The PDK used here is ASAP7 with modified .lib files: the timing, capacitance and power values were changed, while the .lef, .gds and wire RC files are unchanged. All results below are for the modified .lib, and differ from what the original PDK gives.

[config.mk]
export PLATFORM = asap7
export DESIGN_NAME = instr_fetch_unit
export DESIGN_NICKNAME = d
export VERILOG_FILES = /design/src/rtl/instr_fetch_unit.sv
export SDC_FILE = /design/constraint.sdc
export NUM_CORES = 1
export LEC_CHECK = 0
export ABC_AREA = 1
export BC_NLDM_LIB_FILES = /design/modified/asap7sc7p5t_AO_RVT_FF_nldm_211120.lib /design/modified/asap7sc7p5t_INVBUF_RVT_FF_nldm_220122.lib /design/modified/asap7sc7p5t_OA_RVT_FF_nldm_211120.lib /design/modified/asap7sc7p5t_SIMPLE_RVT_FF_nldm_211120.lib /design/modified/asap7sc7p5t_SEQ_RVT_FF_nldm_220123.lib
export BUFFER_PORTS_ARGS = -buffer_cell BUFx2_ASAP7_75t_R
export CORE_MARGIN = 2.5
export CORE_UTILIZATION = 58
export CORNER = BC
export DETAILED_ROUTE_END_ITERATION = 10
export GPL_TIMING_DRIVEN = 0
export PLACE_DENSITY = 0.85
export SLEW_MARGIN = 10
export SYNTH_ARGS = -nofsm -noshare
export SYNTH_HDL_FRONTEND = slang
export SYNTH_SLANG_ARGS = --single-unit
export TNS_END_PERCENT = 10
[constraint.sdc]
# times in ps, capacitances in fF
create_clock -name i_clk -period 160 [get_ports i_clk]
set_input_delay 24 -clock i_clk [delete_from_list [all_inputs] [get_ports i_clk]]
set_output_delay 24 -clock i_clk [all_outputs]
set_load 1 [all_outputs]
[src/rtl/instr_fetch_unit.sv]
// Instruction fetch: PC, 1-cycle synchronous imem read, and a 2-entry valid/ready output queue.
// Optional macro BRANCH_PREDECODE_EN redirects fetch on B/BL words as they return from memory.
module instr_fetch_unit #(
    parameter int                ADDR_W   = 64,
    parameter logic [ADDR_W-1:0] RESET_PC = '0,
    parameter int                QDEPTH   = 2
) (
    input  logic              i_clk,
    input  logic              i_rst,
    output logic              o_imemRd,
    output logic [ADDR_W-1:0] o_imemAddr,
    input  logic [31:0]       i_imemData,
    output logic              o_valid,
    input  logic              i_ready,
    output logic [31:0]       o_instr,
    output logic [10:0]       o_opCode,
    output logic [ADDR_W-1:0] o_pc,
    output logic              o_predTaken,
    input  logic              i_redirect,
    input  logic [ADDR_W-1:0] i_target,
    output logic              o_alignErr
);

    localparam int CNT_W = $clog2(QDEPTH + 1);

    logic [ADDR_W-1:0] r_pc;
    logic              r_vld_p1;
    logic [ADDR_W-1:0] r_tag_pc_p1;
    logic [31:0]       r_q_instr [2];
    logic [ADDR_W-1:0] r_q_pc    [2];
    logic              r_q_pt    [2];
    logic              r_head;
    logic [CNT_W-1:0]  r_count;
    logic              r_align_err;

    logic              w_pop;
    logic              w_push;
    logic              w_issue;
    logic [CNT_W:0]    w_occ;
    logic              w_wr_idx;
    logic              w_pd_hit;
    logic [ADDR_W-1:0] w_pd_target;

    // Occupancy the queue will have once this cycle's response lands and the pop retires.
    assign o_valid  = (r_count != '0);
    assign w_pop    = o_valid & i_ready;
    assign w_occ    = {1'b0, r_count} + (CNT_W+1)'(r_vld_p1) - (CNT_W+1)'(w_pop);
    assign w_issue  = !i_rst & !i_redirect & (w_occ < (CNT_W+1)'(QDEPTH));
    assign w_push   = r_vld_p1 & !i_redirect;
    assign w_wr_idx = r_head ^ r_count[0];

`ifdef BRANCH_PREDECODE_EN
    assign w_pd_hit    = w_push & ((i_imemData[31:26] == 6'b000101) ||
                                   (i_imemData[31:26] == 6'b100101));
    assign w_pd_target = r_tag_pc_p1 +
                         {{(ADDR_W-28){i_imemData[25]}}, i_imemData[25:0], 2'b00};
`else
    assign w_pd_hit    = 1'b0;
    assign w_pd_target = '0;
`endif

    // Stage p0: request issue and PC update; redirect outranks predecode outranks sequential.
    always_ff @(posedge i_clk) begin
        if (i_rst) begin
            r_pc <= RESET_PC;
        end else if (i_redirect) begin
            r_pc <= {i_target[ADDR_W-1:2], 2'b00};
        end else if (w_pd_hit) begin
            r_pc <= w_pd_target;
        end else if (w_issue) begin
            r_pc <= r_pc + ADDR_W'(4);
        end
    end

    // Clearing r_vld_p1 is what discards a stale response after reset, redirect or predecode.
    always_ff @(posedge i_clk) begin
        if (i_rst) begin
            r_vld_p1    <= 1'b0;
            r_count     <= '0;
            r_head      <= 1'b0;
            r_align_err <= 1'b0;
        end else begin
            r_vld_p1    <= w_issue & !w_pd_hit;
            r_align_err <= i_redirect & (|i_target[1:0]);
            if (i_redirect) begin
                r_count <= '0;
            end else begin
                r_count <= r_count + CNT_W'(w_push) - CNT_W'(w_pop);
                r_head  <= r_head ^ w_pop;
            end
        end
    end

    // Stage p1: response capture into the queue slot behind the current tail.
    always_ff @(posedge i_clk) begin
        if (w_issue) begin
            r_tag_pc_p1 <= r_pc;
        end
        if (w_push) begin
            r_q_instr[w_wr_idx] <= i_imemData;
            r_q_pc[w_wr_idx]    <= r_tag_pc_p1;
            r_q_pt[w_wr_idx]    <= w_pd_hit;
        end
    end

    assign o_imemRd    = w_issue;
    assign o_imemAddr  = r_pc;
    assign o_instr     = o_valid ? r_q_instr[r_head] : 32'h0;
    assign o_pc        = o_valid ? r_q_pc[r_head] : '0;
    assign o_predTaken = o_valid & r_q_pt[r_head];
    assign o_opCode    = o_instr[31:21];
    assign o_alignErr  = r_align_err;

endmodule

[asap7_excerpts/config.mk]
# From asap7/config.mk (excerpt)
# A value set with ?= is a default, which the design's own settings replace.
export DONT_USE_CELLS          = *x1p*_ASAP7* *xp*_ASAP7*
export DONT_USE_CELLS          += SDF* ICG*
export IO_PLACER_H             ?= M4
export IO_PLACER_V             ?= M5
export PLACE_DENSITY ?= 0.60
export MIN_ROUTING_LAYER       ?= M2
export MIN_CLK_ROUTING_LAYER   ?= M4
export MAX_ROUTING_LAYER       ?= M7
[asap7_excerpts/tech.lef]
# From asap7/lef/asap7_tech_1x_201209.lef (excerpt)
LAYER M2
  TYPE ROUTING ;
  DIRECTION HORIZONTAL ;
  WIDTH 0.018 ;
  PITCH 0.045 0.036 ;
END M2
LAYER M3
  TYPE ROUTING ;
  DIRECTION VERTICAL ;
  PITCH 0.036 ;
  WIDTH 0.018 ;
END M3
LAYER M4
  TYPE ROUTING ;
  DIRECTION HORIZONTAL ;
  PITCH 0.048 ;
  WIDTH 0.024 ;
END M4
LAYER M5
  TYPE ROUTING ;
  DIRECTION VERTICAL ;
  PITCH 0.048 ;
  WIDTH 0.024 ;
END M5
LAYER M6
  TYPE ROUTING ;
  DIRECTION HORIZONTAL ;
  PITCH 0.064 ;
  WIDTH 0.032 ;
END M6
LAYER M7
  TYPE ROUTING ;
  DIRECTION VERTICAL ;
  PITCH 0.064 ;
  WIDTH 0.032 ;
  TYPE ROUTING ;
  DIRECTION VERTICAL ;
END M7
# From asap7/lef/asap7sc7p5t_28_R_1x_220121a.lef (excerpt)
SITE asap7sc7p5t
  CLASS CORE ;
  SIZE 0.054 BY 0.270 ;
END asap7sc7p5t
[asap7_excerpts/setRC.tcl]
# From asap7/setRC.tcl (excerpt)
# kohm/um and fF/um, for estimates until the routed wires are extracted.
set_layer_rc -layer M2 -resistance 4.62311E-02 -capacitance 1.84542E-01
set_layer_rc -layer M3 -resistance 3.63251E-02 -capacitance 1.53955E-01
set_layer_rc -layer M4 -resistance 2.03083E-02 -capacitance 1.89434E-01
set_layer_rc -layer M5 -resistance 1.93005E-02 -capacitance 1.71593E-01
set_layer_rc -layer M6 -resistance 1.18619E-02 -capacitance 1.76146E-01
set_layer_rc -layer M7 -resistance 1.25311E-02 -capacitance 1.47030E-01
set_wire_rc -signal -resistance 3.23151E-02 -capacitance 1.73323E-01
set_wire_rc -clock -resistance 5.13971E-02 -capacitance 1.44549E-01
[asap7_excerpts/modified/cells.lib]
/* Modified .lib (not the original ASAP7 values) */
/* Excerpt of the modified library that the flow read. It holds, for a selection of cell families,
   the type with the most instances after synthesis (run 1). Some cells of the worst setup path
   after layout (run 1) are included. Delay tables are given for some arcs of that path, cut to the
   rows and columns near its slews and loads. Where several tables fit an arc's edges, the slowest
   sets its delay; tables that set no delay on this path are left out. Further tables are examples,
   with their first few index points only. Units and nominal conditions, the same in each file, are
   given once. Everything else is left out. */
/* /design/modified/asap7sc7p5t_AO_RVT_FF_nldm_211120.lib (modified) */
library (asap7sc7p5t_AO_RVT_FF_nldm_211120) {
  delay_model : table_lookup;
  capacitive_load_unit (1,ff);
  leakage_power_unit : "1pW";
  time_unit : "1ps";
  voltage_unit : "1V";
  input_threshold_pct_fall : 50;
  input_threshold_pct_rise : 50;
  nom_voltage : 0.77;
  output_threshold_pct_fall : 50;
  output_threshold_pct_rise : 50;
  slew_lower_threshold_pct_fall : 10;
  slew_lower_threshold_pct_rise : 10;
  slew_upper_threshold_pct_fall : 90;
  slew_upper_threshold_pct_rise : 90;
  lu_table_template (delay_template_7x7_x1) {
    variable_1 : input_net_transition;
    variable_2 : total_output_net_capacitance;
  }
  cell (AO21x1_ASAP7_75t_R) {
    area : 0.08748;
    leakage_power () {
      value : 86.936;
    }
    pin (Y) {
      direction : output;
      function : "(A1 * A2) + (B)";
      timing () {
        related_pin : "A1";
        timing_sense : positive_unate;
        timing_type : combinational;
        cell_rise (delay_template_7x7_x1) {
          index_1 ("5, 10, 20");
          index_2 ("0.72, 1.44");
          values ( \
            "10.2136, 12.0977", \
            "10.9408, 12.8281", \
            "12.1449, 14.0667" \
          );
        }
      }
    }
    pin (A1) {
      direction : input;
      capacitance : 0.440206;
      rise_capacitance : 0.440206;
      fall_capacitance : 0.434234;
    }
    pin (A2) {
      direction : input;
      capacitance : 0.450263;
      rise_capacitance : 0.450263;
      fall_capacitance : 0.450141;
    }
    pin (B) {
      direction : input;
      capacitance : 0.450469;
      rise_capacitance : 0.445041;
      fall_capacitance : 0.450469;
    }
  }
}
/* /design/modified/asap7sc7p5t_INVBUF_RVT_FF_nldm_220122.lib (modified) */
library (asap7sc7p5t_INVBUF_RVT_FF_nldm_211120) {
  lu_table_template (delay_template_7x7_x1) {
    variable_1 : input_net_transition;
    variable_2 : total_output_net_capacitance;
  }
  cell (BUFx12f_ASAP7_75t_R) {
    area : 0.26244;
    pin (Y) {
      direction : output;
      function : "A";
      timing () {
        related_pin : "A";
        timing_sense : positive_unate;
        timing_type : combinational;
        cell_rise (delay_template_7x7_x1) {
          index_1 ("10, 20");
          index_2 ("5.76, 11.52, 23.04");
          values ( \
            "13.8217, 15.7512, 19.0918", \
            "16.4094, 18.3612, 21.7159" \
          );
        }
      }
    }
    pin (A) {
      direction : input;
      capacitance : 2.28954;
      rise_capacitance : 2.28954;
      fall_capacitance : 2.28528;
    }
  }
  cell (BUFx2_ASAP7_75t_R) {
    area : 0.0729;
    leakage_power () {
      value : 114.812;
    }
    pin (Y) {
      direction : output;
      function : "A";
    }
    pin (A) {
      direction : input;
      capacitance : 0.507797;
      rise_capacitance : 0.507797;
      fall_capacitance : 0.507501;
    }
  }
  cell (BUFx3_ASAP7_75t_R) {
    area : 0.08748;
    pin (Y) {
      direction : output;
      function : "A";
      timing () {
        related_pin : "A";
        timing_sense : positive_unate;
        timing_type : combinational;
        cell_fall (delay_template_7x7_x1) {
          index_1 ("10, 20, 40");
          index_2 ("1.44, 2.88");
          values ( \
            "14.3408, 16.0168", \
            "17.5484, 19.2206", \
            "22.3152, 24.1212" \
          );
        }
      }
    }
    pin (A) {
      direction : input;
      capacitance : 0.610291;
      rise_capacitance : 0.610162;
      fall_capacitance : 0.610291;
    }
  }
  cell (BUFx6f_ASAP7_75t_R) {
    area : 0.1458;
    pin (Y) {
      direction : output;
      function : "A";
      timing () {
        related_pin : "A";
        timing_sense : positive_unate;
        timing_type : combinational;
        cell_rise (delay_template_7x7_x1) {
          index_1 ("20, 40");
          index_2 ("5.76, 11.52");
          values ( \
            "17.6801, 20.7217", \
            "21.342, 24.4599" \
          );
        }
        cell_fall (delay_template_7x7_x1) {
          index_1 ("5, 10");
          index_2 ("2.88, 5.76");
          values ( \
            "12.1286, 13.8247", \
            "13.8997, 15.5835" \
          );
        }
      }
    }
    pin (A) {
      direction : input;
      capacitance : 1.17318;
      rise_capacitance : 1.17318;
      fall_capacitance : 1.17007;
    }
  }
  cell (INVx1_ASAP7_75t_R) {
    area : 0.04374;
    leakage_power () {
      value : 27.3976;
    }
    pin (Y) {
      direction : output;
      function : "!A";
      timing () {
        related_pin : "A";
        timing_sense : negative_unate;
        timing_type : combinational;
        cell_rise (delay_template_7x7_x1) {
          index_1 ("5, 10");
          index_2 ("0.72, 1.44");
          values ( \
            "5.25102, 7.24765", \
            "6.74533, 8.94786" \
          );
        }
      }
    }
    pin (A) {
      direction : input;
      capacitance : 0.615344;
      rise_capacitance : 0.61531;
      fall_capacitance : 0.615344;
    }
  }
}
/* /design/modified/asap7sc7p5t_OA_RVT_FF_nldm_211120.lib (modified) */
library (asap7sc7p5t_OA_RVT_FF_nldm_211120) {
  lu_table_template (delay_template_7x7_x1) {
    variable_1 : input_net_transition;
    variable_2 : total_output_net_capacitance;
  }
  cell (OA211x2_ASAP7_75t_R) {
    area : 0.11664;
    leakage_power () {
      value : 148.325;
    }
    pin (Y) {
      direction : output;
      function : "(A1 * B * C) + (A2 * B * C)";
      timing () {
        related_pin : "B";
        timing_sense : positive_unate;
        timing_type : combinational;
        when : "(A1 * A2 * C)";
        cell_fall (delay_template_7x7_x1) {
          index_1 ("5, 10, 20");
          index_2 ("1.44, 2.88, 5.76");
          values ( \
            "34.0093, 37.8382, 43.9205", \
            "36.1155, 39.94, 46.0362", \
            "40.2753, 44.1053, 50.2039" \
          );
        }
      }
    }
    pin (A1) {
      direction : input;
      capacitance : 0.562813;
      rise_capacitance : 0.558105;
      fall_capacitance : 0.562813;
    }
    pin (A2) {
      direction : input;
      capacitance : 0.593236;
      rise_capacitance : 0.59287;
      fall_capacitance : 0.593236;
    }
    pin (B) {
      direction : input;
      capacitance : 0.454498;
      rise_capacitance : 0.454498;
      fall_capacitance : 0.447503;
    }
    pin (C) {
      direction : input;
      capacitance : 0.465151;
      rise_capacitance : 0.465151;
      fall_capacitance : 0.456708;
    }
  }
}
/* /design/modified/asap7sc7p5t_SIMPLE_RVT_FF_nldm_211120.lib (modified) */
library (asap7sc7p5t_SIMPLE_RVT_FF_nldm_250407) {
  lu_table_template (delay_template_7x7) {
    variable_1 : input_net_transition;
    variable_2 : total_output_net_capacitance;
  }
  power_lut_template (power_template_7x7) {
    variable_1 : input_transition_time;
    variable_2 : total_output_net_capacitance;
  }
  cell (AND3x1_ASAP7_75t_R) {
    area : 0.08748;
    cell_leakage_power : 50.2962;
    leakage_power () {
      value : 50.2962;
    }
    pin (Y) {
      direction : output;
      function : "(A * B * C)";
      timing () {
        related_pin : "A";
        timing_sense : positive_unate;
        timing_type : combinational;
        cell_rise (delay_template_7x7) {
          index_1 ("5, 10, 20");
          index_2 ("0.72, 1.44");
          values ( \
            "20.6844, 24.0461", \
            "22.3334, 25.6764", \
            "25.6021, 28.9627" \
          );
        }
      }
    }
    pin (A) {
      direction : input;
      capacitance : 0.666388;
      rise_capacitance : 0.66547;
      fall_capacitance : 0.666388;
    }
    pin (B) {
      direction : input;
      capacitance : 0.624696;
      rise_capacitance : 0.624696;
      fall_capacitance : 0.613302;
    }
    pin (C) {
      direction : input;
      capacitance : 0.658325;
      rise_capacitance : 0.658325;
      fall_capacitance : 0.646148;
    }
  }
  cell (NAND2x1_ASAP7_75t_R) {
    area : 0.08748;
    cell_leakage_power : 89.818;
    leakage_power () {
      value : 89.818;
    }
    pin (Y) {
      direction : output;
      function : "(!A) + (!B)";
      timing () {
        related_pin : "B";
        timing_sense : negative_unate;
        timing_type : combinational;
        cell_fall (delay_template_7x7) {
          index_1 ("10, 20, 40");
          index_2 ("0.72, 1.44, 2.88");
          values ( \
            "4.5988, 5.95467, 8.18914", \
            "5.56959, 7.36942, 10.2296", \
            "6.67025, 9.08565, 12.869" \
          );
        }
      }
      internal_power () {
        related_pin : "B";
        rise_power (power_template_7x7) {
          index_1 ("5, 10");
          index_2 ("0.72, 1.44, 2.88");
          values ( \
            "0.3082, 0.336963, 0.36328", \
            "0.281097, 0.306051, 0.335077" \
          );
        }
      }
    }
    pin (A) {
      direction : input;
      capacitance : 0.820025;
      rise_capacitance : 0.820025;
      fall_capacitance : 0.794436;
    }
    pin (B) {
      direction : input;
      capacitance : 0.821218;
      rise_capacitance : 0.819994;
      fall_capacitance : 0.821218;
    }
  }
  cell (NOR2x1_ASAP7_75t_R) {
    area : 0.08748;
    cell_leakage_power : 29.8174;
    leakage_power () {
      value : 29.8174;
    }
    pin (Y) {
      direction : output;
      function : "(!A * !B)";
      timing () {
        related_pin : "A";
        timing_sense : negative_unate;
        timing_type : combinational;
        cell_rise (delay_template_7x7) {
          index_1 ("5, 10");
          index_2 ("0.72, 1.44");
          values ( \
            "7.75681, 9.91643", \
            "9.1501, 11.3786" \
          );
        }
      }
      internal_power () {
        related_pin : "B";
        rise_power (power_template_7x7) {
          index_1 ("5, 10, 20");
          index_2 ("0.72, 1.44, 2.88");
          values ( \
            "0.938271, 0.959954, 0.977394", \
            "0.914163, 0.932145, 0.955843", \
            "0.909903, 0.919027, 0.93414" \
          );
        }
      }
    }
    pin (A) {
      direction : input;
      capacitance : 0.969602;
      rise_capacitance : 0.936948;
      fall_capacitance : 0.969602;
    }
    pin (B) {
      direction : input;
      capacitance : 0.982729;
      rise_capacitance : 0.982729;
      fall_capacitance : 0.980985;
    }
  }
  cell (OR3x1_ASAP7_75t_R) {
    area : 0.08748;
    cell_leakage_power : 87.368;
    leakage_power () {
      value : 87.368;
    }
    pin (Y) {
      direction : output;
      function : "(A) + (B) + (C)";
      timing () {
        related_pin : "A";
        timing_sense : positive_unate;
        timing_type : combinational;
        cell_rise (delay_template_7x7) {
          index_1 ("5, 10");
          index_2 ("0.72, 1.44, 2.88");
          values ( \
            "7.28944, 8.80825, 11.655", \
            "8.31631, 9.83704, 12.6893" \
          );
        }
      }
    }
    pin (A) {
      direction : input;
      capacitance : 0.634084;
      rise_capacitance : 0.634084;
      fall_capacitance : 0.632893;
    }
    pin (B) {
      direction : input;
      capacitance : 0.594791;
      rise_capacitance : 0.583416;
      fall_capacitance : 0.594791;
    }
    pin (C) {
      direction : input;
      capacitance : 0.62688;
      rise_capacitance : 0.614168;
      fall_capacitance : 0.62688;
    }
  }
  cell (TIELOx1_ASAP7_75t_R) {
    area : 0.04374;
    cell_leakage_power : 1.45341;
    leakage_power () {
      value : 1.45341;
    }
    pin (L) {
      direction : output;
      function : "0";
    }
  }
  cell (XOR2x2_ASAP7_75t_R) {
    area : 0.16038;
    cell_leakage_power : 217.654;
    leakage_power () {
      value : 217.654;
    }
    pin (Y) {
      direction : output;
      function : "(A * !B) + (!A * B)";
      timing () {
        related_pin : "A";
        timing_sense : non_unate;
        timing_type : combinational;
        cell_rise (delay_template_7x7) {
          index_1 ("5, 10");
          index_2 ("1.44, 2.88, 5.76");
          values ( \
            "25.3486, 28.1855, 33.0148", \
            "26.9587, 29.8002, 34.6286" \
          );
        }
      }
    }
    pin (A) {
      direction : input;
      capacitance : 0.975909;
      rise_capacitance : 0.900345;
      fall_capacitance : 0.975909;
    }
    pin (B) {
      direction : input;
      capacitance : 1.06011;
      rise_capacitance : 1.06011;
      fall_capacitance : 1.0537;
    }
  }
}
/* /design/modified/asap7sc7p5t_SEQ_RVT_FF_nldm_220123.lib (modified) */
library (asap7sc7p5t_SEQ_RVT_FF_nldm_220123) {
  lu_table_template (delay_template_7x7) {
    variable_1 : input_net_transition;
    variable_2 : total_output_net_capacitance;
  }
  power_lut_template (passive_power_template_7x1) {
    variable_1 : input_transition_time;
  }
  cell (DFFHQNx1_ASAP7_75t_R) {
    area : 0.2916;
    leakage_power () {
      value : 137.135;
    }
    pin (QN) {
      direction : output;
      function : "IQN";
    }
    pin (CLK) {
      direction : input;
      capacitance : 0.52201;
      rise_capacitance : 0.517449;
      fall_capacitance : 0.52201;
      internal_power () {
        when : "(!D * !QN)";
        fall_power (passive_power_template_7x1) {
          index_1 ("5, 10");
          values ( \
            "1.1387, 1.12951" \
          );
        }
      }
    }
    pin (D) {
      direction : input;
      capacitance : 0.62135;
      rise_capacitance : 0.62135;
      fall_capacitance : 0.619256;
    }
    ff (IQN,IQNN) {
      clocked_on : "CLK";
      next_state : "!D";
    }
  }
  cell (DFFHQNx2_ASAP7_75t_R) {
    area : 0.30618;
    pin (QN) {
      direction : output;
      function : "IQN";
      timing () {
        related_pin : "CLK";
        timing_sense : non_unate;
        timing_type : rising_edge;
        cell_rise (delay_template_7x7) {
          index_1 ("10, 20");
          index_2 ("5.76, 11.52");
          values ( \
            "35.1595, 42.0005", \
            "36.9276, 43.7612" \
          );
        }
      }
    }
    pin (CLK) {
      direction : input;
      capacitance : 0.521959;
      rise_capacitance : 0.517415;
      fall_capacitance : 0.521959;
    }
    pin (D) {
      direction : input;
      capacitance : 0.621553;
      rise_capacitance : 0.621553;
      fall_capacitance : 0.619432;
    }
    ff (IQN,IQNN) {
      clocked_on : "CLK";
      next_state : "!D";
    }
  }
}
Results with the modified .lib:
## Word-level counts from Yosys, hierarchy flattened

Memories as Yosys holds them, arrays and structs flattened. A register that Yosys moved wholly into a read port is not among the register bits.
Index checks and enable logic that the tools add are counted.

| operators by class | value |
|---|---|
| add/sub/neg operators | 5 |
| order comparisons | 1 |
| multiplexer cells | 10 |
| bitwise gates (word level) | 8 |
| reductions and logical operators | 6 |

Operators by type and width:

| cell | number |
|---|---|
| 64-bit 2-to-1 mux | 3 |
| 64-bit by 3-bit adder with 64-bit output (second input constant) | 1 |
| 32-bit 2-to-1 mux | 1 |
| 1-bit 2-to-1 mux | 6 |
| 1-bit bitwise AND | 5 |
| 2-bit nonzero test | 2 |
| 2-bit OR reduction | 2 |
| 2-bit by 1-bit adder with 3-bit output | 1 |
| 3-bit by 2-bit < comparator with 1-bit output (second input constant) | 1 |
| 3-bit by 1-bit subtractor with 3-bit output | 1 |
| 2-bit by 1-bit adder with 2-bit output | 1 |
| 1-bit zero test | 2 |
| 2-bit by 1-bit subtractor with 2-bit output | 1 |
| 1-bit XOR | 2 |
| 1-bit bitwise AND (second input constant) | 1 |

| storage, ports and cells | value |
|---|---|
| flip-flop bits (word level) | 133 |
| memory bits (writable) | 192 |
| input port bits | 100 |
| output and inout port bits | 175 |
| word-level logic and storage cells | 39 |
| memories kept | 2 |

Memories:

| memory | depth | width | read ports | clocked after Yosys merged registers in | wr ports | RTL line | source |
|---|---|---|---|---|---|---|---|
| r_q_pc | 2 | 64 | 1 | 1 | 1 | 30 | `logic [ADDR_W-1:0] r_q_pc [2];` |
| r_q_instr | 2 | 32 | 1 | 1 | 1 | 29 | `logic [31:0] r_q_instr [2];` |

## Longest topological paths before layout

Gate-level depths: netlist (run 1).

| depth | value |
|---|---|
| depth in word-level cells | 7 |
| mapped depth | 12 |

## Least setup slack after synthesis (run 1)

Ideal clock, no wire load.

| timing | value |
|---|---|
| path kind | reg-to-output |
| from | register with a tool-made name |
| to | output o_opCode[0] |
| data arrival time | 137.2 ps |
| required time | 136.0 ps |
| setup slack | -1.2 ps |
| stages on the path, launching flop included | 6 |
| path buffers | 4 |
| path through | DFFHQNx1 BUFx2 BUFx2 BUFx2 OA211x2 BUFx2 |

RTL lines:

| element | RTL line | source |
|---|---|---|
| to (decl) | 16 | `output logic [10:0] o_opCode,` |

## Use of the excerpt's cells after synthesis (run 1)

Cells by type:

| library cell | number | area of all instances (µm²) |
|---|---|---|
| DFFHQNx1 | 318 | 92.729 |
| NAND2x1 | 309 | 27.031 |
| NOR2x1 | 255 | 22.307 |
| AO21x1 | 224 | 19.596 |
| INVx1 | 198 | 8.661 |
| BUFx2 | 103 | 7.509 |
| OA211x2 | 94 | 10.964 |
| AND3x1 | 33 | 2.887 |
| BUFx3 | 19 | 1.662 |
| OR3x1 | 14 | 1.225 |
| BUFx6f | 7 | 1.021 |
| BUFx12f | 4 | 1.050 |
| XOR2x2 | 4 | 0.642 |
| TIELOx1 | 1 | 0.044 |
| types not in the excerpt (18) | 309 | 38.841 |
| all cells | 1892 | 236.167 |

## Worst setup path after layout (run 1), arc by arc

With extracted wires. A load is pins plus wire; the timer also models wire resistance, so a delay can differ from the table's value at that load.

| launch | value |
|---|---|
| path kind | reg-to-output |
| clock arrival at the launching flip-flop | 75.8 ps |

Arc by arc:

| library cell | arc | transitions | wire delay to the input (ps) | slew at the input (ps) | output load (fF) | cell delay (ps) |
|---|---|---|---|---|---|---|
| DFFHQNx2 | CLK -> QN | rise -> rise | 0.0 | 11.8 | 7.98 | 37.3 |
| BUFx6f | A -> Y | rise -> rise | 0.5 | 26.4 | 5.83 | 18.3 |
| BUFx12f | A -> Y | rise -> rise | 1.7 | 11.7 | 8.03 | 14.5 |
| NAND2x1 | B -> Y | rise -> fall | 1.6 | 10.3 | 0.90 | 5.0 |
| OA211x2 | B -> Y | fall -> fall | 0.1 | 6.0 | 1.93 | 35.6 |
| BUFx3 | A -> Y | fall -> fall | 0.3 | 16.7 | 1.40 | 16.4 |
| BUFx6f | A -> Y | fall -> fall | 0.1 | 6.3 | 1.84 | 11.9 |

| end of the path | value |
|---|---|
| data arrival time | 219.6 ps |
| required time | 136.0 ps |
| setup slack | -83.6 ps |

Results with the modified .lib:
==> results.cfg, run 1 <==
[worst_setup_path]
slowest_delay_ps = 37
cp_max_fo = 7
cp_top_family = buffers and inverters
cpMaxStageDelayCell = DFFHQNx2
worst_setup_path_start_kind = flip-flop
crit_buf_inv = 4
cp-end-kind = primary output
worstPathCellList = BUFx6f > BUFx12f > NAND2x1 > OA211x2 > BUFx3 > BUFx6f
crit_type = reg2out
crit_arrival_ps = 220
critical_path.most_common_cell = BUFx6f
critPathRequiredTime_ps = 136

[routing]
wl_m2_mm = 2.184
firstDrtPassIters = 6
drt_wl_total_mm = 7.000
vias_per_cell = 7.347
m4_wirelength_um = 973
num_vias = 20130
ant_nets = 0
wl_m3_mm = 3.493
drt-initial-drc-count = 449
post_drt_wl_per_cell_um = 2.555
drc_errors = 0

[power]
switchingPower_mw = 2.095
peakVddDrop_mv = 11.71
sw_frac_of_total_pct = 20.47
power_frac_seq_pct = 59.1
leakage_nw = 222.2
p_total_mw = 10.24
power_density_nw_per_um2 = 33630
power_frac_clock_pct = 24.0
internal_power_mw = 8.140
pwr-share-comb_pct = 16.9

[sta]
finalClockSkew_ps = 4.865
tns_ps = -13658
final_max_slew_viol_count = 0
fmax_mhz = 4105
tightest_slew_ps = 57.19
finalHoldViolations = 0
layout_min_cycle_time_ps = 243.6
max-slew-margin-rel_pct = 82.13
hold_slack_ps = 6.692
rsz0062_at_grt = true
worst_slack_ps = -83.59
setup_violations = 442
min_period_over_period_pct = 152.2

[logic_synthesis]
synth_top_area_cell = DFFHQNx1
synth_xor_area_share_pct = 0.2716
synthArstFlopShare_pct = 0
synth_comb_area_leader = simple AND/OR/NAND/NOR gates
yosysWarnings = 1
synth_fa_ha_area_share_pct = 0
synth_seq_cells = 318
yosys.area_share.simple_pct = 26.36
synth_compound_area_share_pct = 25.30
synth_seq_area_share_pct = 39.26
syn_area_um2 = 236.2
synthDistinctLibCells = 32
syn_avg_cell_area_um2 = 0.1248
yosysTopAreaCellShare_pct = 39.26
synthCells = 1892
synthTopCellsByArea = DFFHQNx1 (39%), NAND2x1 (11%), NOR2x1 (9.4%)
synth_flop_cell = DFFHQNx1

[clock_tree]
cts_buffer_depth = 3
ctsHtreeMaxLevel = 2
clk_latency_ps = 77
cts_tree = done
cts_sinks = 318
root_buffer = BUFx4
cts-buffers-inserted = 40
clk_pin_slew_ps = 12

[final_layout]
drive_above_1_share_pct = 41.21
stdcell_area_um2 = 304.4
synthToLayoutAreaGrowth_pct = 28.89
fin_nets = 2666
regArea_um2 = 92.90
diodes = 0
multi_input_area_um2 = 123.2
n_fill_cell = 1740

[die]
die-area_um2 = 633.9
core_area_um2 = 395.9
io_pins = 275
die_w_um = 25.18
die_y_um = 25.18
std_cell_rows = 73
start_util_pct = 59.65

[outcome]
violations = negative setup slack
status = finished, violations left

[placed_design]
placed_cell_area_um2 = 260.1
dp_worst_setup_slack_ps = -37.49
portBuffers = 267
dp_hpwl_mm = 4.904
gp_congestion = 0.6112

[global_routing]
grt_overflow = 0
track_usage_pct = 12.81
grt_max_degree = 11
grt_pass1_vias = 18470
grt_pass1_wl_mm = 10.43

[job]
cap_violations = 0

[hold_path]
hold_path.class = in2reg
-- repair_timing --
item,4_1_cts,5_1_grt
setup buffers,7,0
hold buffers,353,0
pin swaps,18,6
gates cloned,2,0
hold endpoints to repair,131,0
resized for setup,300,35
setup endpoints to repair,456,476
-- Yosys cell counts, types with 3 or more instances --
| library cell | number |
|---|---|
| BUFx12f | 4 |
| NOR2x1 | 255 |
| OR3x1 | 14 |
| OAI21x1 | 69 |
| AOI22x1 | 55 |
| AO21x1 | 224 |
| AND2x2 | 3 |
| XOR2x2 | 4 |
| NAND3x1 | 43 |
| AOI21x1 | 77 |
| NAND2x2 | 3 |
| BUFx6f | 7 |
| OA21x2 | 36 |
| OR4x1 | 3 |
| INVx2 | 4 |
| BUFx3 | 19 |
| DFFHQNx1 | 318 |
| INVx1 | 198 |
| NOR2x2 | 3 |
| AND3x1 | 33 |
| NAND2x1 | 309 |
| OA211x2 | 94 |
| BUFx2 | 103 |
| BUFx4f | 4 |
-- stage by stage --
step,std cells,util (%)
after global placement,2309,65.68
after floorplan,1896,-
final,2740,76.88
after detailed placement,2309,65.68
after CTS,2740,76.57
after global routing,2740,76.88
-- final cells by class --
class	count	share of cell area, %
multi-input cells	1232	40.46
flip-flops and latches	318	30.52
repair buffers	629	16.05
plain buffers	136	4.967
inverters	204	3.334
clock buffers	67	3.123
well taps	146	1.399
clock inverters	3	0.07185
tie cells	5	0.07185
-- worst min-delay path, delay by kind of cell --
kind / cells / cell delay [ps]
AO/OA/AOI/OAI: 2 / 15
buffers and inverters: 4 / 47
AND/OR/NAND/NOR: 1 / 4
-- kinds of logic (layout without fill, tap and decap cells) --
group	after synthesis	in the layout
AO/OA/AOI/OAI	558	558
AND/OR/NAND/NOR	670	670
flip-flops	318	318
buffers and inverters	341	1039
other	1	5
XOR/XNOR	4	4
-- power by group through the flow --
| stage | Combinational [mW] | Clock [mW] | Sequential, mW |
|---|---|---|---|
| 6_report | 1.73 | 2.45 | 6.05 |
| 5_1_grt | 1.80 | 2.55 | 6.07 |
| 4_1_cts | 1.69 | 2.44 | 6.04 |
| 3_5_place_dp | 1.46 | 0 | 6.17 |
| 3_3_place_gp | 1.43 | 0 | 6.16 |
| 2_1_floorplan | 1.21 | 0 | 6.13 |
-- final timing paths --
path                                              endpoint  cells past startpoint  slack [ps]                 startpoint
worst max register to register     r_q_pc[0][41]$_DFFE_PP_                      7         -32      r_count[0]$_SDFF_PP0_
worst max-delay path                           o_opCode[2]                      6         -84                  flip-flop
worst min register to register     r_q_pc[0][17]$_DFFE_PP_                      1          29  r_tag_pc_p1[17]$_DFFE_PP_
worst min-delay path            o_imemAddr[5]$_SDFFE_PP0P_                      7           7                i_target[5]
-- state kept, by name, indices dropped and copies added (netlist names), named ones only --
signal       flops
r_q_pc         124
r_vld_p1         1
r_q_instr       64
r_tag_pc_p1     62
r_count          2
o_imemAddr      62
o_alignErr       1
r_head           1
-- routing by layer --
metal  vias to the layer above  share of wire [%]  global-route usage [%]
M1                        7513                  -                       -
M2                       10600                 31                   26.48
M3                        1686                 50                   27.49
M4                         319                 14                   4.228
M5                          10                4.9                   3.763
M6                           2              0.057                       0
M7                           -                  0                       0
-- placed cells by master (no fill, tap or decap), types with 69 or more instances in the layout --
| cell type | count |
|---|---|
| DFFHQNx1 | 306 |
| BUFx2 | 588 |
| INVx1 | 135 |
| OA211x2 | 94 |
| OAI21x1 | 69 |
| NOR2x1 | 252 |
| AO21x1 | 224 |
| AOI21x1 | 77 |
| BUFx3 | 101 |
| NAND2x1 | 305 |
(Power assumes the default switching activity.)
==> run 2: changes to the inputs <==
--- a/config.mk
+++ b/config.mk
@@ -7,13 +7,14 @@
 export LEC_CHECK = 0
 export ABC_AREA = 1
 export BC_NLDM_LIB_FILES = /design/modified/asap7sc7p5t_AO_RVT_FF_nldm_211120.lib /design/modified/asap7sc7p5t_INVBUF_RVT_FF_nldm_220122.lib /design/modified/asap7sc7p5t_OA_RVT_FF_nldm_211120.lib /design/modified/asap7sc7p5t_SIMPLE_RVT_FF_nldm_211120.lib /design/modified/asap7sc7p5t_SEQ_RVT_FF_nldm_220123.lib
-export BUFFER_PORTS_ARGS = -buffer_cell BUFx2_ASAP7_75t_R
 export CORE_MARGIN = 2.5
-export CORE_UTILIZATION = 58
+export CORE_UTILIZATION = 55
 export CORNER = BC
 export DETAILED_ROUTE_END_ITERATION = 10
+export DONT_BUFFER_PORTS = 1
 export GPL_TIMING_DRIVEN = 0
-export PLACE_DENSITY = 0.85
+export PLACE_DENSITY = 0.76
+export SETUP_SLACK_MARGIN = 50.0
 export SLEW_MARGIN = 10
 export SYNTH_ARGS = -nofsm -noshare
 export SYNTH_HDL_FRONTEND = slang
Results with the modified .lib:
==> run 2 against run 1 <==
Against the previous run:
- the run still ends with negative setup slack unresolved
- largest cell class unchanged
- cell count is 6.0% lower
- sequential cell count did not move
- hold slack got worse by 2.5 ps
- routed wire length is 2.6% lower
- combinational power shrank 6%
==> results.cfg, run 2 (synthesized netlist as in run 1, its figures left out) <==
[final_layout]
diodes = 0
final_common_cell = BUFx2
final_cells = 2575
largest_reg_flops = 124
mostFrequentLayoutCells = BUFx2 (502), DFFHQNx1 (305), NAND2x1 (303), NOR2x1 (250), AO21x1 (224)
reg_top3 = r_q_pc: 124 flops, r_q_instr: 64 flops
drive_above_1_share_pct = 37.27
stdcell_area_um2 = 290.6
synthToLayoutAreaGrowth_pct = 23.03
fin_nets = 2493
regMostFlops = r_q_pc

[placed_design]
dp_hpwl_mm = 4.845
placed_cell_area_um2 = 242.6
gp_congestion = 0.5879
dp.cells = 2048
portBuffers = 0

[clock_tree]
ctsHtreeMaxLevel = 2
cts_sinks = 318
clk_pin_slew_ps = 12
root_buffer = BUFx4
cts_buffer_depth = 3
clk_latency_ps = 77
cts_tree = done
cts-buffers-inserted = 42

[die]
core_area_um2 = 424.4
std_cell_rows = 76
die_y_um = 25.72
io_pins = 275
die_w_um = 25.72
start_util_pct = 55.65
die-area_um2 = 661.6

[worst_setup_path]
cp-end-kind = primary output
crit_buf_inv = 2
slowest_delay_ps = 40
worstPathCellList = NAND2x2 > BUFx6f > BUFx3 > OA211x2
crit_arrival_ps = 209
cp_max_fo = 10
critPathRequiredTime_ps = 136
crit_type = reg2out
cp_top_family = compound AO/OA/AOI/OAI gates
worst_setup_path_start_kind = flip-flop
cpMaxStageDelayCell = OA211x2

[outcome]
violations = negative setup slack
status = finished, violations left

[routing]
ant_nets = 0
drt_wl_total_mm = 6.815
firstDrtPassIters = 4
drc_errors = 0
post_drt_wl_per_cell_um = 2.647
vias_per_cell = 7.386
num_vias = 19020
drt-initial-drc-count = 355

[sta]
finalHoldViolations = 0
fmax_mhz = 4285
finalClockSkew_ps = 5.598
rsz0062_at_grt = true
max-slew-margin-rel_pct = 84.46
tightest_slew_ps = 49.73
final_max_slew_viol_count = 0
min_period_over_period_pct = 145.9
setup_violations = 378
layout_min_cycle_time_ps = 233.4
hold_slack_ps = 4.220
tns_ps = -13893
worst_slack_ps = -73.37

[global_routing]
grt_pass1_wl_mm = 9.996
grt_pass1_vias = 17220
track_usage_pct = 11.84
grt_max_degree = 12
grt_overflow = 0

[hold_path]
hold_path.class = in2reg

[power]
peakVddDrop_mv = 14.60
leakage_nw = 203.8
power_density_nw_per_um2 = 35250
p_total_mw = 10.24

[job]
cap_violations = 0
## run 2: changes by cell type in the layout (fill, tap and decap cells not counted), sizes merged
cell / delta
BUF: -177
INV: +6
## run 2: path summary, 6_finish.rpt
check | slack (ps) | startpoint | endpoint | cells after the start
hold / removal | 4 | i_ready | r_count[1]$_SDFF_PP0_ | 5
hold reg to reg | 28 | r_tag_pc_p1[32]$_DFFE_PP_ | r_q_pc[0][32]$_DFFE_PP_ | 1
setup / recovery | -73 | r_count[0]$_SDFF_PP0_ | o_pc[39] | 4
setup reg to reg | -47 | r_count[0]$_SDFF_PP0_ | r_q_pc[0][43]$_DFFE_PP_ | 8
## run 2: where the power goes
group          internal (mW)  switching [mW]  leakage, nW
clock                   1.44            1.13         11.2
combinational          0.949           0.682          146
sequential              5.75           0.295         46.8
## run 2: repair_timing
item	CTS	global route
gates cloned	2	0
resized for setup	138	60
pin swaps	40	9
endpoints found under the hold margin	131	11
endpoints found under the setup margin	486	486
setup buffers	4	1
hold buffers	427	19
## run 2: metal layers
layer  wire length (um)  global-route usage, %
M2                 2293                  25.02
M3                 3277                  24.31
M4                  906                  4.630
M5                  336                  3.627
M6                    1                      0
M7                    0                      0
## run 2: worst reg2reg max path, stage delays in order, from the launching register on
cell and delay [ps]:
DFFHQNx2 36, BUFx3 18, BUFx6f 12, XOR2x2 31
INVx4 18, NAND2x2 17, BUFx12f 24, BUFx12f 23
OAI21x1 15
## run 2: area by class of cell
class	count	area [um2]
Buffer	137	15.62
Clock buffer	65	9.710
Clock inverter	9	0.6998
Fill cell	2020	133.8
Inverter	204	10.44
Multi-Input combinational cell	1232	123.3
Sequential cell	318	92.92
Tap cell	152	4.432
Tie cell	5	0.2187
Timing Repair Buffer	453	33.26
## run 2: per-stage QoR
step,util [%],setup slack [ps]
2_1_floorplan,-,9.097
3_3_place_gp,57.17,-18.35
3_5_place_dp,57.17,-19.05
4_1_cts,67.80,-75.57
5_1_grt,68.47,-83.66
6_report,68.47,-73.37
==> run 3: changes to the inputs <==
--- a/config.mk
+++ b/config.mk
@@ -10,9 +10,11 @@
 export CORE_MARGIN = 2.5
 export CORE_UTILIZATION = 55
 export CORNER = BC
+export CTS_CLUSTER_SIZE = 40
 export DETAILED_ROUTE_END_ITERATION = 10
 export DONT_BUFFER_PORTS = 1
 export GPL_TIMING_DRIVEN = 0
+export MAX_ROUTING_LAYER = M5
 export PLACE_DENSITY = 0.76
 export SETUP_SLACK_MARGIN = 50.0
 export SLEW_MARGIN = 10
Results with the modified .lib:
==> run 3 against run 2 <==
Against the previous run:
- hold slack improved by 0.55 ps
- the run still ends with negative setup slack unresolved
- register-to-register slack barely moved
- non-clock buffer count unchanged
- setup slack better by 0.31 ps
- critical path type unchanged
- largest cell class unchanged
==> results.cfg, run 3 (synthesized netlist as in run 1, its figures left out) <==
[clock_tree]
cts_tree = done
clk_latency_ps = 77
cts_sinks = 318
root_buffer = BUFx4
ctsHtreeMaxLevel = 2
cts_buffer_depth = 3
cts-buffers-inserted = 42
clk_pin_slew_ps = 12

[worst_setup_path]
reg2reg_depth = 8
critPathRequiredTime_ps = 136
regToRegStartpoint = r_count[0]$_SDFF_PP0_
crit_arrival_ps = 209
critPathCapture = o_imemRd
worst_setup_path_start_kind = flip-flop
cp-end-kind = primary output
cp_max_fo = 10
crit_type = reg2out
timing.rr.end = r_q_pc[0][45]$_DFFE_PP_
crit_start = r_count[0]$_SDFF_PP0_
r2r_setup_slack_ps = -46

[sta]
finalClockSkew_ps = 5.208
worst_slack_ps = -73.06
rsz0062_at_grt = true
final_max_slew_viol_count = 0
tightest_slew_ps = 48.02
max-slew-margin-rel_pct = 84.99
setup_violations = 377
min_period_over_period_pct = 145.7
fmax_mhz = 4291
layout_min_cycle_time_ps = 233.1
finalHoldViolations = 0
hold_slack_ps = 4.773

[final_layout]
mostFrequentLayoutCells = BUFx2 (502), DFFHQNx1 (305), NAND2x1 (302), NOR2x1 (250), AO21x1 (224)
synthToLayoutAreaGrowth_pct = 23.25
fin_nets = 2493
diodes = 0
largest_reg_flops = 124
final_cells = 2575
reg_top3 = r_q_pc: 124 flops, r_q_instr: 64 flops
drive_above_1_share_pct = 37.35
utilization_pct = 68.59
regMostFlops = r_q_pc
final_common_cell = BUFx2

[power]
peakVddDrop_mv = 14.58
power_density_nw_per_um2 = 35200
p_total_mw = 10.25
leakage_nw = 204.9

[routing]
firstDrtPassIters = 5
drt_wl_total_mm = 6.820
m4_wirelength_um = 867
num_vias = 18940
ant_nets = 0
drt-initial-drc-count = 339
wl_m3_mm = 3.294
vias_per_cell = 7.357
post_drt_wl_per_cell_um = 2.649
drc_errors = 0
wl_m2_mm = 2.320

[die]
die_w_um = 25.72
die_y_um = 25.72
die-area_um2 = 661.6
std_cell_rows = 76
core_area_um2 = 424.4
start_util_pct = 55.65
io_pins = 275

[placed_design]
portBuffers = 0
dp_hpwl_mm = 4.845
gp_congestion = 0.6462
dp.cells = 2048
dp_worst_setup_slack_ps = -19.10

[global_routing]
grt_pass1_vias = 17160
grt_max_degree = 12
grt_pass1_wl_mm = 9.993
grt_overflow = 0
track_usage_pct = 15.41

[job]
cap_violations = 0

[hold_path]
hold_path.class = in2reg

[outcome]
status = finished, violations left
violations = negative setup slack
-- run 3: changes by cell type in the layout (fill, tap and decap cells not counted) --
cell	before	now
BUFx12f	12	14
BUFx4f	13	18
BUFx6f	39	36
NAND3x1	43	42
NAND2x2	9	10
NAND3x2	0	1
BUFx3	30	26
NAND2x1	303	302
-- run 3: repair_timing --
action	CTS	global route
cloned	2	0
setup buffers	4	1
pin swaps	40	13
hold buffers	427	19
setup endpoints to repair	486	486
resized for setup	138	67
endpoints found under the hold margin	131	11
-- run 3: how the worst min path moves through the flow --
stage                  from                     endpoint  slack (ps)  depth (start not counted)
2_1_floorplan   i_target[8]   o_imemAddr[8]$_SDFFE_PP0P_          27                          2
3_3_place_gp   i_target[33]  o_imemAddr[33]$_SDFFE_PP0P_          28                          2
3_5_place_dp   i_target[18]  o_imemAddr[18]$_SDFFE_PP0P_          28                          2
4_1_cts        i_target[13]  o_imemAddr[13]$_SDFFE_PP0P_         -16                          5
5_1_grt             i_ready        r_count[1]$_SDFF_PP0_        -0.9                          5
6_report            i_ready        r_count[1]$_SDFF_PP0_           5                          5
-- run 3: cell type report --
type,instances,area (um2)
well taps,152,4.432
fillers,2009,133.3
clock buffers,65,9.710
inverters,204,10.44
multi-input cells,1232,123.5
tie cells,5,0.2187
flip-flops and latches,318,92.92
clock inverters,9,0.6998
repair buffers,453,33.37
plain buffers,137,15.82
-- run 3: where the power goes --
part	internal [mW]	switching, mW	leakage (nW)
registers	5.75	0.296	46.8
logic	0.951	0.682	147
clock network	1.44	1.13	11.2
total	8.14	2.11	205
-- run 3: critical path, stage by stage (launching register included) --
cell	delay [ps]
DFFHQNx2	37
NOR2x2	11
INVx1	7
NAND2x1	9
AOI21x1	9
NAND2x2	10
INVx3	9
BUFx12f	17
BUFx12f	17
-- run 3: through the flow --
step                      area [um2]  TNS, ps
after detailed placement       242.6    -3582
after global placement         242.6    -3424
after floorplan                238.2        0
final                          291.1   -13733
after global routing           291.1   -16248
after CTS                      287.8   -10710
-- run 3: per-layer routing --
layer  global-route usage [%]  part of all wire (%)  vias up
M1                          -                     -     7169
M2                      25.35                    34    10100
M3                      24.38                    48     1383
M4                      4.216                    13      289
M5                      3.579                   5.0        0
M6                          -                     0        0
M7                          -                     0        -
